[src/rtl/button_debounce_pkg.sv]
// Shared types and default timing constants for the push-button debouncer.
package button_debounce_pkg;

    typedef enum logic [1:0] {
        RELEASED   = 2'd0,
        PRESS_WAIT = 2'd1,
        PRESSED    = 2'd2,
        REL_WAIT   = 2'd3
    } deb_state_t;

    localparam int DEF_N      = 3;
    localparam int DEF_CDIV   = 3;
    localparam int DEF_STABLE = 2;
    localparam int DEF_HOLD   = 4;

endpackage

[src/rtl/button_debounce_bit.sv]
// One debounce channel: stability FSM, hold timer and edge pulses for a synchronised input.
module debounce_bit
    import button_debounce_pkg::*;
#(
    parameter int STABLE = DEF_STABLE,
    parameter int HOLD   = DEF_HOLD
) (
    input  logic clk,
    input  logic n_rst,
    input  logic tick,
    input  logic act,
    output logic pressed,
    output logic press_p,
    output logic release_p,
    output logic hold_p
);

    localparam int CW = $clog2(STABLE + 1);
    localparam int HW = $clog2(HOLD + 1);
    localparam logic [CW-1:0] STABLE_M1 = CW'(STABLE - 1);
    localparam logic [HW-1:0] HOLD_C    = HW'(HOLD);
    localparam logic [HW-1:0] HOLD_M1   = HW'(HOLD - 1);

    deb_state_t    state;
    logic [CW-1:0] cnt;
    logic [HW-1:0] hcnt;
    logic          pressed_d;
    logic          hold_q;

    // State only moves on prescaler ticks; pulses are derived from the registered level.
    always_ff @(posedge clk or negedge n_rst) begin
        if (!n_rst) begin
            state     <= RELEASED;
            cnt       <= '0;
            hcnt      <= '0;
            pressed_d <= 1'b0;
            hold_q    <= 1'b0;
        end else begin
            pressed_d <= pressed;
            hold_q    <= 1'b0;
            if (tick) begin
                case (state)
                    RELEASED: begin
                        if (act) begin
                            if (STABLE <= 1) begin
                                state <= PRESSED;
                            end else begin
                                state <= PRESS_WAIT;
                                cnt   <= CW'(1);
                            end
                        end
                    end
                    PRESS_WAIT: begin
                        if (!act) begin
                            state <= RELEASED;
                            cnt   <= '0;
                        end else if (cnt == STABLE_M1) begin
                            state <= PRESSED;
                            cnt   <= '0;
                        end else begin
                            cnt <= cnt + CW'(1);
                        end
                    end
                    PRESSED: begin
                        if (!act) begin
                            if (STABLE <= 1) begin
                                state <= RELEASED;
                                hcnt  <= '0;
                            end else begin
                                state <= REL_WAIT;
                                cnt   <= CW'(1);
                            end
                        end else if (hcnt != HOLD_C) begin
                            hcnt <= hcnt + HW'(1);
                            if (hcnt == HOLD_M1) begin
                                hold_q <= 1'b1;
                            end
                        end
                    end
                    REL_WAIT: begin
                        if (act) begin
                            state <= PRESSED;
                            cnt   <= '0;
                        end else if (cnt == STABLE_M1) begin
                            state <= RELEASED;
                            cnt   <= '0;
                            hcnt  <= '0;
                        end else begin
                            cnt <= cnt + CW'(1);
                        end
                    end
                    default: begin
                        state <= RELEASED;
                        cnt   <= '0;
                        hcnt  <= '0;
                    end
                endcase
            end
        end
    end

    assign pressed   = (state == PRESSED) || (state == REL_WAIT);
    assign press_p   = pressed & ~pressed_d;
    assign release_p = ~pressed & pressed_d;
    assign hold_p    = hold_q;

endmodule

[src/rtl/button_debounce.sv]
// Synchronises active-low button pins and debounces each one with a shared sample tick.
module button_debounce
    import button_debounce_pkg::*;
#(
    parameter int N      = DEF_N,
    parameter int CDIV   = DEF_CDIV,
    parameter int STABLE = DEF_STABLE,
    parameter int HOLD   = DEF_HOLD
) (
    input  logic         clk,
    input  logic         n_rst,
    input  logic [N-1:0] btn,
    output logic [N-1:0] pressed,
    output logic [N-1:0] press_p,
    output logic [N-1:0] release_p,
    output logic [N-1:0] hold_p
);

    localparam int PW = $clog2(CDIV + 1);
    localparam logic [PW-1:0] CDIV_C = PW'(CDIV);

    logic [PW-1:0] presc;
    logic          tick;
    logic [N-1:0]  sync1;
    logic [N-1:0]  sync2;
    logic [N-1:0]  act;

    always_ff @(posedge clk or negedge n_rst) begin
        if (!n_rst) begin
            presc <= '0;
        end else if (presc == CDIV_C) begin
            presc <= PW'(1);
        end else begin
            presc <= presc + PW'(1);
        end
    end

    assign tick = (presc == CDIV_C);

    // Synchroniser resets to the released pin level so nothing looks pressed out of reset.
    always_ff @(posedge clk or negedge n_rst) begin
        if (!n_rst) begin
            sync1 <= '1;
            sync2 <= '1;
        end else begin
            sync1 <= btn;
            sync2 <= sync1;
        end
    end

    assign act = ~sync2;

    for (genvar i = 0; i < N; i++) begin : g_chan
        debounce_bit #(
            .STABLE (STABLE),
            .HOLD   (HOLD)
        ) u_bit (
            .clk       (clk),
            .n_rst     (n_rst),
            .tick      (tick),
            .act       (act[i]),
            .pressed   (pressed[i]),
            .press_p   (press_p[i]),
            .release_p (release_p[i]),
            .hold_p    (hold_p[i])
        );
    end

endmodule

[config.mk]
export PLATFORM = ihp-sg13g2
export DESIGN_NAME = button_debounce
export DESIGN_NICKNAME = d
export VERILOG_FILES = /design/src/rtl/button_debounce_pkg.sv /design/src/rtl/button_debounce_bit.sv /design/src/rtl/button_debounce.sv
export SDC_FILE = /design/constraint.sdc
export NUM_CORES = 1
export LEC_CHECK = 0
export ABC_AREA = 0
export BUFFER_PORTS_ARGS = -buffer_cell sg13g2_buf_2
export CAP_MARGIN = 0
export CORE_MARGIN = 22
export CORE_UTILIZATION = 50
export CTS_BUF_LIST = sg13g2_buf_16
export DETAILED_ROUTE_END_ITERATION = 10
export MAX_ROUTING_LAYER = Metal4
export PLACE_DENSITY = 0.71
export SLEW_MARGIN = 10
export SYNTH_ARGS = -nofsm -noshare
export SYNTH_HDL_FRONTEND = slang
export SYNTH_SLANG_ARGS = --single-unit
[constraint.sdc]
create_clock -name clk -period 0.9 [get_ports clk]
set_input_delay 0.18 -clock clk [delete_from_list [all_inputs] [get_ports clk]]
set_output_delay 0.18 -clock clk [all_outputs]
set_load 0.01 [all_outputs]
# After elaboration in Yosys (flattened, before gate mapping)
# Index checks and enable logic that the tools add are counted.
word_totals:
  regBits: 35
  output_inout_bits: 12
op_classes:
  muxes: 67
  eq_ne: 43
  bitwise: 13
  n_addsub: 7
  reduce_logical: 18
op_table:
  columns: ["cell", "count"]
  rows:
  - ["2-to-1 mux 2 bit", 31]
  - ["one-hot mux 2 bit (4 select lines)", 6]
  - ["2-to-1 mux 3 bit", 12]
  - ["!= test 2 bit (second input constant)", 12]
  - ["!= test 3 x 2 -> 1 bit (second input constant)", 6]
  - ["one-hot mux 3 bit (2 select lines)", 3]
  - ["AND reduction 6 bit", 3]
  - ["2-to-1 mux 1 bit", 15]
  - ["AND reduction 5 bit", 3]
  - ["== test 2 bit (second input constant)", 7]
  - ["== test 2 x 1 -> 1 bit (second input constant)", 6]
  - ["!= test 2 x 1 -> 1 bit (second input constant)", 6]
  - ["adder 3 x 1 -> 3 bit (second input constant)", 3]
  - ["== test 3 x 2 -> 1 bit (second input constant)", 3]
  - ["!= test 3 bit (second input constant)", 3]
  - ["AND reduction 3 bit", 3]
  - ["adder 2 x 1 -> 2 bit (second input constant)", 4]
  - ["bitwise AND 1 bit", 6]
  - ["zero test 2 bit", 3]
  - ["NOT 1 bit", 6]
  - ["nonzero test 2 bit", 3]
  - ["logical OR 1 bit", 3]
  - ["NOT 3 bit", 1]

# Logic depth before layout (Yosys ltp)
# Gate-level depths: netlist of the first run.
depth:
  depth_word: 6
  depth_mapped: 5
  depth_no_buf: 4

# By module
# A second synthesis of the first run with hierarchy kept.
unflattened:
  hier_cells: 157
  hier_area_um2: 2959.2
by_module_without_submodules:
  columns: ["mod", "area_per_inst_um2", "seq_area_each_um2", "cells_per_inst", "n_inst"]
  rows:
  - ["debounce_bit at g_chan[1].u_bit ...", 838.2, 440.9, 48, 2]
  - ["debounce_bit at g_chan[0].u_bit", 841.8, 440.9, 47, 1]
  - ["button_debounce", 440.9, 391.9, 14, 1]

# Worst setup path before layout of the first run
# OpenSTA, ideal clock, no wires.
synth_timing:
  kind: "reg-to-reg"
  startpoint: "register g_chan[2].u_bit.state[1]"
  endpoint: "register g_chan[2].u_bit.hcnt[2]"
  stages_incl_launch_ff: 5
  setup_slack_ns: 0.046
  synth_period_minus_slack_ns: 0.854
  path_buffers: 0
  arrival_time_ns: 0.733
  path_cell_list: "dfrbpq_1 -> nand3_1 -> nor4_2 -> nor3_1 -> a21oi_2"
synth_between:
  elab_chain_len: 3
  word_cells_on_any_way: 9
  classes_between: "eq/ne: 6; mux: 1; reduce/logical: 2"
synth_rtl:
  columns: ["item", "line", "rtl"]
  rows:
  - ["from (decl)", "button_debounce_bit.sv:24", "deb_state_t state;"]
  - ["from (signal assigned)", "button_debounce_bit.sv:33", "state <= RELEASED;"]
  - ["from (signal assigned)", "button_debounce_bit.sv:46", "state <= PRESSED;"]
  - ["from (signal assigned)", "button_debounce_bit.sv:48", "state <= PRESS_WAIT;"]
  - ["== test 2 bit", "button_debounce_bit.sv:42", "case (state)"]
  - ["!= test 2 x 1 -> 1 bit (no source line), or another cell as far along", null, null]
  - ["AND reduction 6 bit (no source line)", null, null]
  - ["to (signal assigned)", "button_debounce_bit.sv:74", "hcnt <= hcnt + HW'(1);"]
  - ["to (decl)", "button_debounce_bit.sv:26", "logic [HW-1:0] hcnt;"]
# Parallel ways exist; a longest one is shown, timed or not.
# A chain may end at the register's enable or synchronous reset.

# Final worst setup path of the first run
layout_timing:
  startpoint: "register g_chan[2].u_bit.state[0]"
  endpoint: "register g_chan[2].u_bit.hcnt[2]"
# Same word-level chain as after synthesis.

==> out/qor.yml, run 1 <==
ff_latch_area_um2: 1724
core-area_um2: 5806
antenna_found_initial: 0
min_to: "sync1[2]"
maxSlewHeadroom_pct: 91.13
max_freq_mhz: 1139
rrSetupSlack_ns: 0.02
holdWs_ns: 0.1282
finalSetupViolations: 0
worstSetupPathType: "reg2reg"
viasPerCell: 5.953
insertion_delay_ns: 0.16
p_leak_nw: 157.4
critPathTopFamily: "simple AND/OR/NAND/NOR gates"
ioPinCount: 17
die-area_um2: 14690
cts_hold_buf: 0
yosysUniqueCellTypes: 24
reg2regPathDepth: 5
netlist_instances: 173
min_period_ns: 0.8778
synth_area_um2: 2981
routedWlPerCell_um: 23.09
finalHoldViolCount: 0
syn2layout_area_growth_pct: 26.23
nFillCells: 273
finalPower_mw: 6.353
cts.sinks: 35
worstPathMaxFanout: 4
grt_start_max_net_pins: 9
drv_fanout: 0
grt_pass1_wl_um: 7704
multiInputGateArea_um2: 1103
numCtsBuffers: 9
grt_pass1_vias: 1303
cts_tree: "done"
finalInstanceArea_um2: 3763
syn_nets: 178
antenna_cells: 0
num_vias: 1280
hold_depth: 2
r2r-start: "g_chan[2].u_bit.state[0]"
root_buffer: "buf_16"
syn_avg_cell_area_um2: 17.23
ant_nets: 0
hp-start: "btn[2]"
die_y_um: 121.2
num_rows: 20
cp_slowest_cell: "dfrbpq_2"
cp-end-kind: "flip-flop"
totalWireLength_um: 4964
clockBufferDepth: 2
max_cap_viol_count: 0
status: "completed"
drcViolationCount: 0
initial_core_util_pct: 51.34
ys_ff_latch: 35
place.gp.congestion: 0.6001
tapCellCount: 0
cp_cell_sequence: "buf_2, nand2b_2, nor4_2, nor3_2, a21oi_2"
track_usage_pct: 6.868
cp.depth: 5
layout-drive-gt1-share_pct: 23.72
cp-start-kind: "flip-flop"
clkSlewWorstSetupHoldPaths_ns: 0.02
seq_area_frac_synth_pct: 57.52
worst_ep_arrival_time_ns: 0.91
placed_area_um2: 3206
htree_levels: 3
die_w_um: 121.2
layout.nets: 217
slew_viol_final: 0
reg2reg_to: "g_chan[2].u_bit.hcnt[2]"
dp_hpwl_um: 3468
finClkSkew_ns: 0.002827
post-route-period-util_pct: 97.53
ir_drop_mv: 13.31
drtIter0Drc: 47
worst-path-buf-inv: 1
numPortBuffers: 16
yosys_warnings: 1
hp-class: "in2reg"
critical_path_required_ns: 0.94
dr.pass1.iters: 4
slowest_delay_ns: 0.20
worst_pin_slew_ns: 0.2225
grt-ovfl-total: 0
powerDensity_nw_per_um2: 1688
==> kinds of logic after synthesis <==
family | Yosys count | share of synthesized area [%]
flip-flops | 35 | 57.52
multiplexers | 4 | 2.435
AO/OA/AOI/OAI | 40 | 13.39
buffers and inverters | 29 | 6.391
AND/OR/NAND/NOR | 61 | 18.32
XOR/XNOR | 4 | 1.948
==> where the power goes <==
part	switching, mW	internal, mW
clock network	0.530	1.47
logic	0.647	0.686
registers	0.286	2.74
total	1.46	4.89
==> repair_timing <==
action / in CTS / in global routing
endpoints found under the setup margin: 3 / 20
resized for setup: 2 / 18
pin swaps: 3 / 10
setup buffers: 1 / 4
==> cells in the mapped netlist <==
| cell | count | area [um2] |
|---|---|---|
| xor2_1 | 4 | 58.06 |
| a22oi_1 | 4 | 43.39 |
| mux2_1 | 4 | 72.58 |
| nand2_1 | 7 | 50.80 |
| a221oi_1 | 1 | 14.52 |
| and4_1 | 1 | 14.52 |
| nor4_1 | 1 | 10.89 |
| o21ai_1 | 16 | 145.2 |
| nand3b_1 | 3 | 38.10 |
| nor2_1 | 14 | 101.6 |
| nor2b_1 | 11 | 99.79 |
| and2_1 | 3 | 27.22 |
| a21o_1 | 5 | 63.50 |
| nand3_1 | 6 | 54.43 |
| buf_2 | 3 | 27.22 |
| nand2b_1 | 8 | 72.58 |
| nor4_2 | 1 | 21.77 |
| inv_1 | 14 | 76.20 |
| nor3_1 | 4 | 36.29 |
| a21oi_2 | 1 | 14.52 |
| a21oi_1 | 13 | 117.9 |
| or2_1 | 2 | 18.14 |
| dfrbpq_1 | 35 | 1715 |
| buf_1 | 12 | 87.09 |
==> cell usage in the layout, fill, tap and decap left out, drive strengths merged <==
| cell type | Yosys | final |
|---|---|---|
| a21o | 5 | 5 |
| a21oi | 14 | 14 |
| a221oi | 1 | 1 |
| a22oi | 4 | 4 |
| and2 | 3 | 3 |
| and4 | 1 | 1 |
| buf | 15 | 52 |
| dfrbpq | 35 | 35 |
| inv | 14 | 19 |
| mux2 | 4 | 4 |
| nand2 | 7 | 7 |
| nand2b | 8 | 8 |
| nand3 | 6 | 6 |
| nand3b | 3 | 3 |
| nor2 | 14 | 14 |
| nor2b | 11 | 11 |
| nor3 | 4 | 4 |
| nor4 | 2 | 2 |
| o21ai | 16 | 16 |
| or2 | 2 | 2 |
| xor2 | 4 | 4 |
==> area by class of cell <==
type                       count  area share (%)
sequential                    35           45.81
timing repair buffer          43           11.28
clock inverter                 5          0.7232
inverter                      14           2.025
multi-input combinational    109           29.32
clock buffer                   9           10.85
==> worst max-delay path by stage <==
stage	slack (ns)	from	end
after global placement	0.06	presc[1]	g_chan[0].u_bit.hcnt[2]
after detailed placement	0.006	g_chan[2].u_bit.state[0]	g_chan[2].u_bit.hcnt[2]
final	0.02	g_chan[2].u_bit.state[0]	g_chan[2].u_bit.hcnt[2]
after floorplan	0.05	g_chan[2].u_bit.state[1]	g_chan[2].u_bit.hcnt[2]
after CTS	0.005	presc[1]	g_chan[1].u_bit.state[0]
after global routing	-0.03	g_chan[2].u_bit.state[1]	g_chan[2].u_bit.hcnt[2]
==> sequential cells by signal (all words and copies together) (netlist names) <==
signal / count
g_chan.u_bit.cnt: 6
g_chan.u_bit.hcnt: 9
g_chan.u_bit.hold_p: 3
g_chan.u_bit.pressed_d: 3
g_chan.u_bit.state: 6
presc: 2
sync1: 3
sync2: 3
==> worst register-to-register path: stages, from the launching register on <==
cell and delay [ns]:
dfrbpq_2 0.20, buf_2 0.10, nand2b_2 0.12, nor4_2 0.19
nor3_2 0.08, a21oi_2 0.07
==> routing by layer <==
metal   up-vias  GRT usage (%)  routed length (um)
Metal5        -              -                   0
Metal1      680              -                   -
Metal2      571          12.82                2815
Metal4        0              0                 144
Metal3       29          7.552                2004
==> metrics by stage <==
stage	util, %	cells	setup slack, ns	setup TNS (ns)
after floorplan	-	173	0.04633	0
after global placement	55.22	196	0.05715	0
after detailed placement	55.22	196	0.005792	0
after CTS	63.03	211	0.005304	0
after global routing	64.81	215	-0.03377	-0.04933
final	64.81	215	0.02221	0
(Power assumes the default switching activity.)
==> run 2: changes to the inputs <==
--- a/config.mk
+++ b/config.mk
@@ -8,12 +8,14 @@
 export ABC_AREA = 0
 export BUFFER_PORTS_ARGS = -buffer_cell sg13g2_buf_2
 export CAP_MARGIN = 0
-export CORE_MARGIN = 22
-export CORE_UTILIZATION = 50
+export CORE_ASPECT_RATIO = 1.75
+export CORE_MARGIN = 20
+export CORE_UTILIZATION = 40
 export CTS_BUF_LIST = sg13g2_buf_16
 export DETAILED_ROUTE_END_ITERATION = 10
 export MAX_ROUTING_LAYER = Metal4
-export PLACE_DENSITY = 0.71
+export PLACE_DENSITY = 0.58
+export SETUP_SLACK_MARGIN = 0.15
 export SLEW_MARGIN = 10
 export SYNTH_ARGS = -nofsm -noshare
 export SYNTH_HDL_FRONTEND = slang
==> run 2 against run 1 <==
  * Register-to-register slack better by 0.04 ns
  * Cell count grew 19%
  * Clock skew about the same
  * Power is 5.6% higher
  * Largest cell class unchanged
==> out/qor.yml, run 2 (synthesis results as in run 1) <==
routedWlPerCell_um: 21.00
hp-class: "in2reg"
post-route-util_pct: 58.75
nFillCells: 379
placed_area_um2: 3197
die_y_um: 154.2
place.gp.congestion: 0.6147
dp_hpwl_um: 3488
finalSetupViolations: 0
antenna_found_initial: 0
metal4_wirelength_um: 151
ioPinCount: 17
worst-path-buf-inv: 0
num_vias: 1407
ant_nets: 0
clockBufferDepth: 2
critical_path_required_ns: 0.93
cp_cell_sequence: "nand3b_1, or2_1, a221oi_1, a21oi_1"
ir_drop_mv: 7.382
holdWs_ns: 0.1250
totalWireLength_um: 5355
grt_pass1_wl_um: 8704
cp-end-kind: "flip-flop"
max_cap_viol_count: 0
post-route-period-util_pct: 93.37
powerDensity_nw_per_um2: 1607
numCtsBuffers: 9
worst_ep_arrival_time_ns: 0.87
finalHoldViolCount: 0
viasPerCell: 5.518
finClkSkew_ns: 0.002375
r2r-start: "g_chan[1].u_bit.state[0]"
cts_hold_buf: 0
critPathTopFamily: "simple AND/OR/NAND/NOR gates"
maxSlewHeadroom_pct: 91.35
antenna_cells: 0
insertion_delay_ns: 0.16
hold_depth: 2
slowest_delay_ns: 0.19
status: "completed"
grt_start_max_net_pins: 9
core-area_um2: 7103
track_usage_pct: 6.963
die_w_um: 105.3
cts_tree: "done"
max_freq_mhz: 1190
final_cell_mix: "49 x buf_1, 26 x buf_2, 20 x inv_1, 19 x dfrbpq_1"
tapCellCount: 0
reg2regPathDepth: 4
min_period_ns: 0.8403
rsz0062_at_grt: "true"
layout_commonest_cell: "buf_1"
num_rows: 29
routedLengthmetal2_um: 3306
numPortBuffers: 16
dr.pass1.iters: 4
syn2layout_area_growth_pct: 39.99
reg2reg_to: "g_chan[1].u_bit.hcnt[2]"
largest_reg_flops: 9
initial_core_util_pct: 41.97
grt_pass1_vias: 1418
finalInstanceArea_um2: 4173
cp_slowest_cell: "dfrbpq_2"
metal3_length_um: 1898
root_buffer: "buf_16"
worstSetupPathType: "reg2reg"
cts.sinks: 35
min_to: "sync1[2]"
rrSetupSlack_ns: 0.06
worst_pin_slew_ns: 0.2168
worstPathMaxFanout: 4
p_leak_nw: 213.8
reg_top3: "g_chan.u_bit.hcnt x9, g_chan.u_bit.cnt x6, g_chan.u_bit.state x6"
hp-start: "btn[2]"
drv_fanout: 0
layout-drive-gt1-share_pct: 30.98
die-area_um2: 16230
cp-start-kind: "flip-flop"
layout.nets: 256
drtIter0Drc: 87
htree_levels: 3
regMostFlops: "g_chan.u_bit.hcnt"
grt-ovfl-total: 0
slew_viol_final: 0
drcViolationCount: 0
clkSlewWorstSetupHoldPaths_ns: 0.02
## run 2: cell types whose count changed in the layout (fill, tap and decap cells not counted), moves of 3 or more
cell,previous run,this run
nor2b_2,1,6
nor2b_1,10,5
buf_1,14,49
dfrbpq_2,5,16
dfrbpq_1,30,19
nor2_2,1,4
buf_2,23,26
buf_8,3,6
nor2_1,13,10
## run 2: cell type report
cell class / instances / area, um2 / area share [%]
clock buffer: 9 / 408.2 / 9.783
clock inverter: 6 / 32.66 / 0.7826
multi-input combinational: 109 / 1165 / 27.91
sequential: 35 / 1744 / 41.78
timing repair buffer: 82 / 747.5 / 17.91
inverter: 14 / 76.20 / 1.826
## run 2: what timing repair did
item / CTS / global route
setup buffers: 37 / 12
gates cloned: 0 / 0
hold endpoints to repair: 0 / 0
setup endpoints to repair: 30 / 30
pin swaps: 24 / 21
gates resized for setup: 28 / 14
## run 2: report_power, final
group | internal (mW) | switching (mW) | total (mW)
logic | 0.881 | 0.753 | 1.63
registers | 2.77 | 0.279 | 3.05
clock network | 1.47 | 0.548 | 2.02
## run 2: routing by layer
layer   share of wire [%]  global-route usage (%)  up-vias
Metal4                2.8                       0        0
Metal5                  0                       -        -
Metal2                 62                   14.62      610
Metal1                  -                       -      763
Metal3                 35                   6.436       34
## run 2: worst max-delay path by stage
stage | start | to | cells past startpoint
finish | g_chan[1].u_bit.state[0] | g_chan[1].u_bit.hcnt[2] | 4
global route | g_chan[2].u_bit.hcnt[1] | g_chan[2].u_bit.hcnt[1] | 5
CTS | g_chan[1].u_bit.state[0] | g_chan[1].u_bit.hcnt[2] | 4
detailed placement | g_chan[1].u_bit.state[0] | g_chan[1].u_bit.hcnt[2] | 4
global placement | g_chan[1].u_bit.state[0] | g_chan[1].u_bit.hcnt[2] | 4
floorplan | g_chan[1].u_bit.state[0] | g_chan[1].u_bit.hcnt[2] | 4
## run 2: through the flow
stage	std cells	TNS (ns)	setup slack, ns	total power, mW
after CTS	243	0	0.05973	6.584
after floorplan	173	0	0.1218	3.808
after detailed placement	191	-0.04233	-0.04233	4.158
after global routing	255	-0.003544	-0.003544	7.002
final	255	0	0.05968	6.706
after global placement	191	0	0.03114	4.087
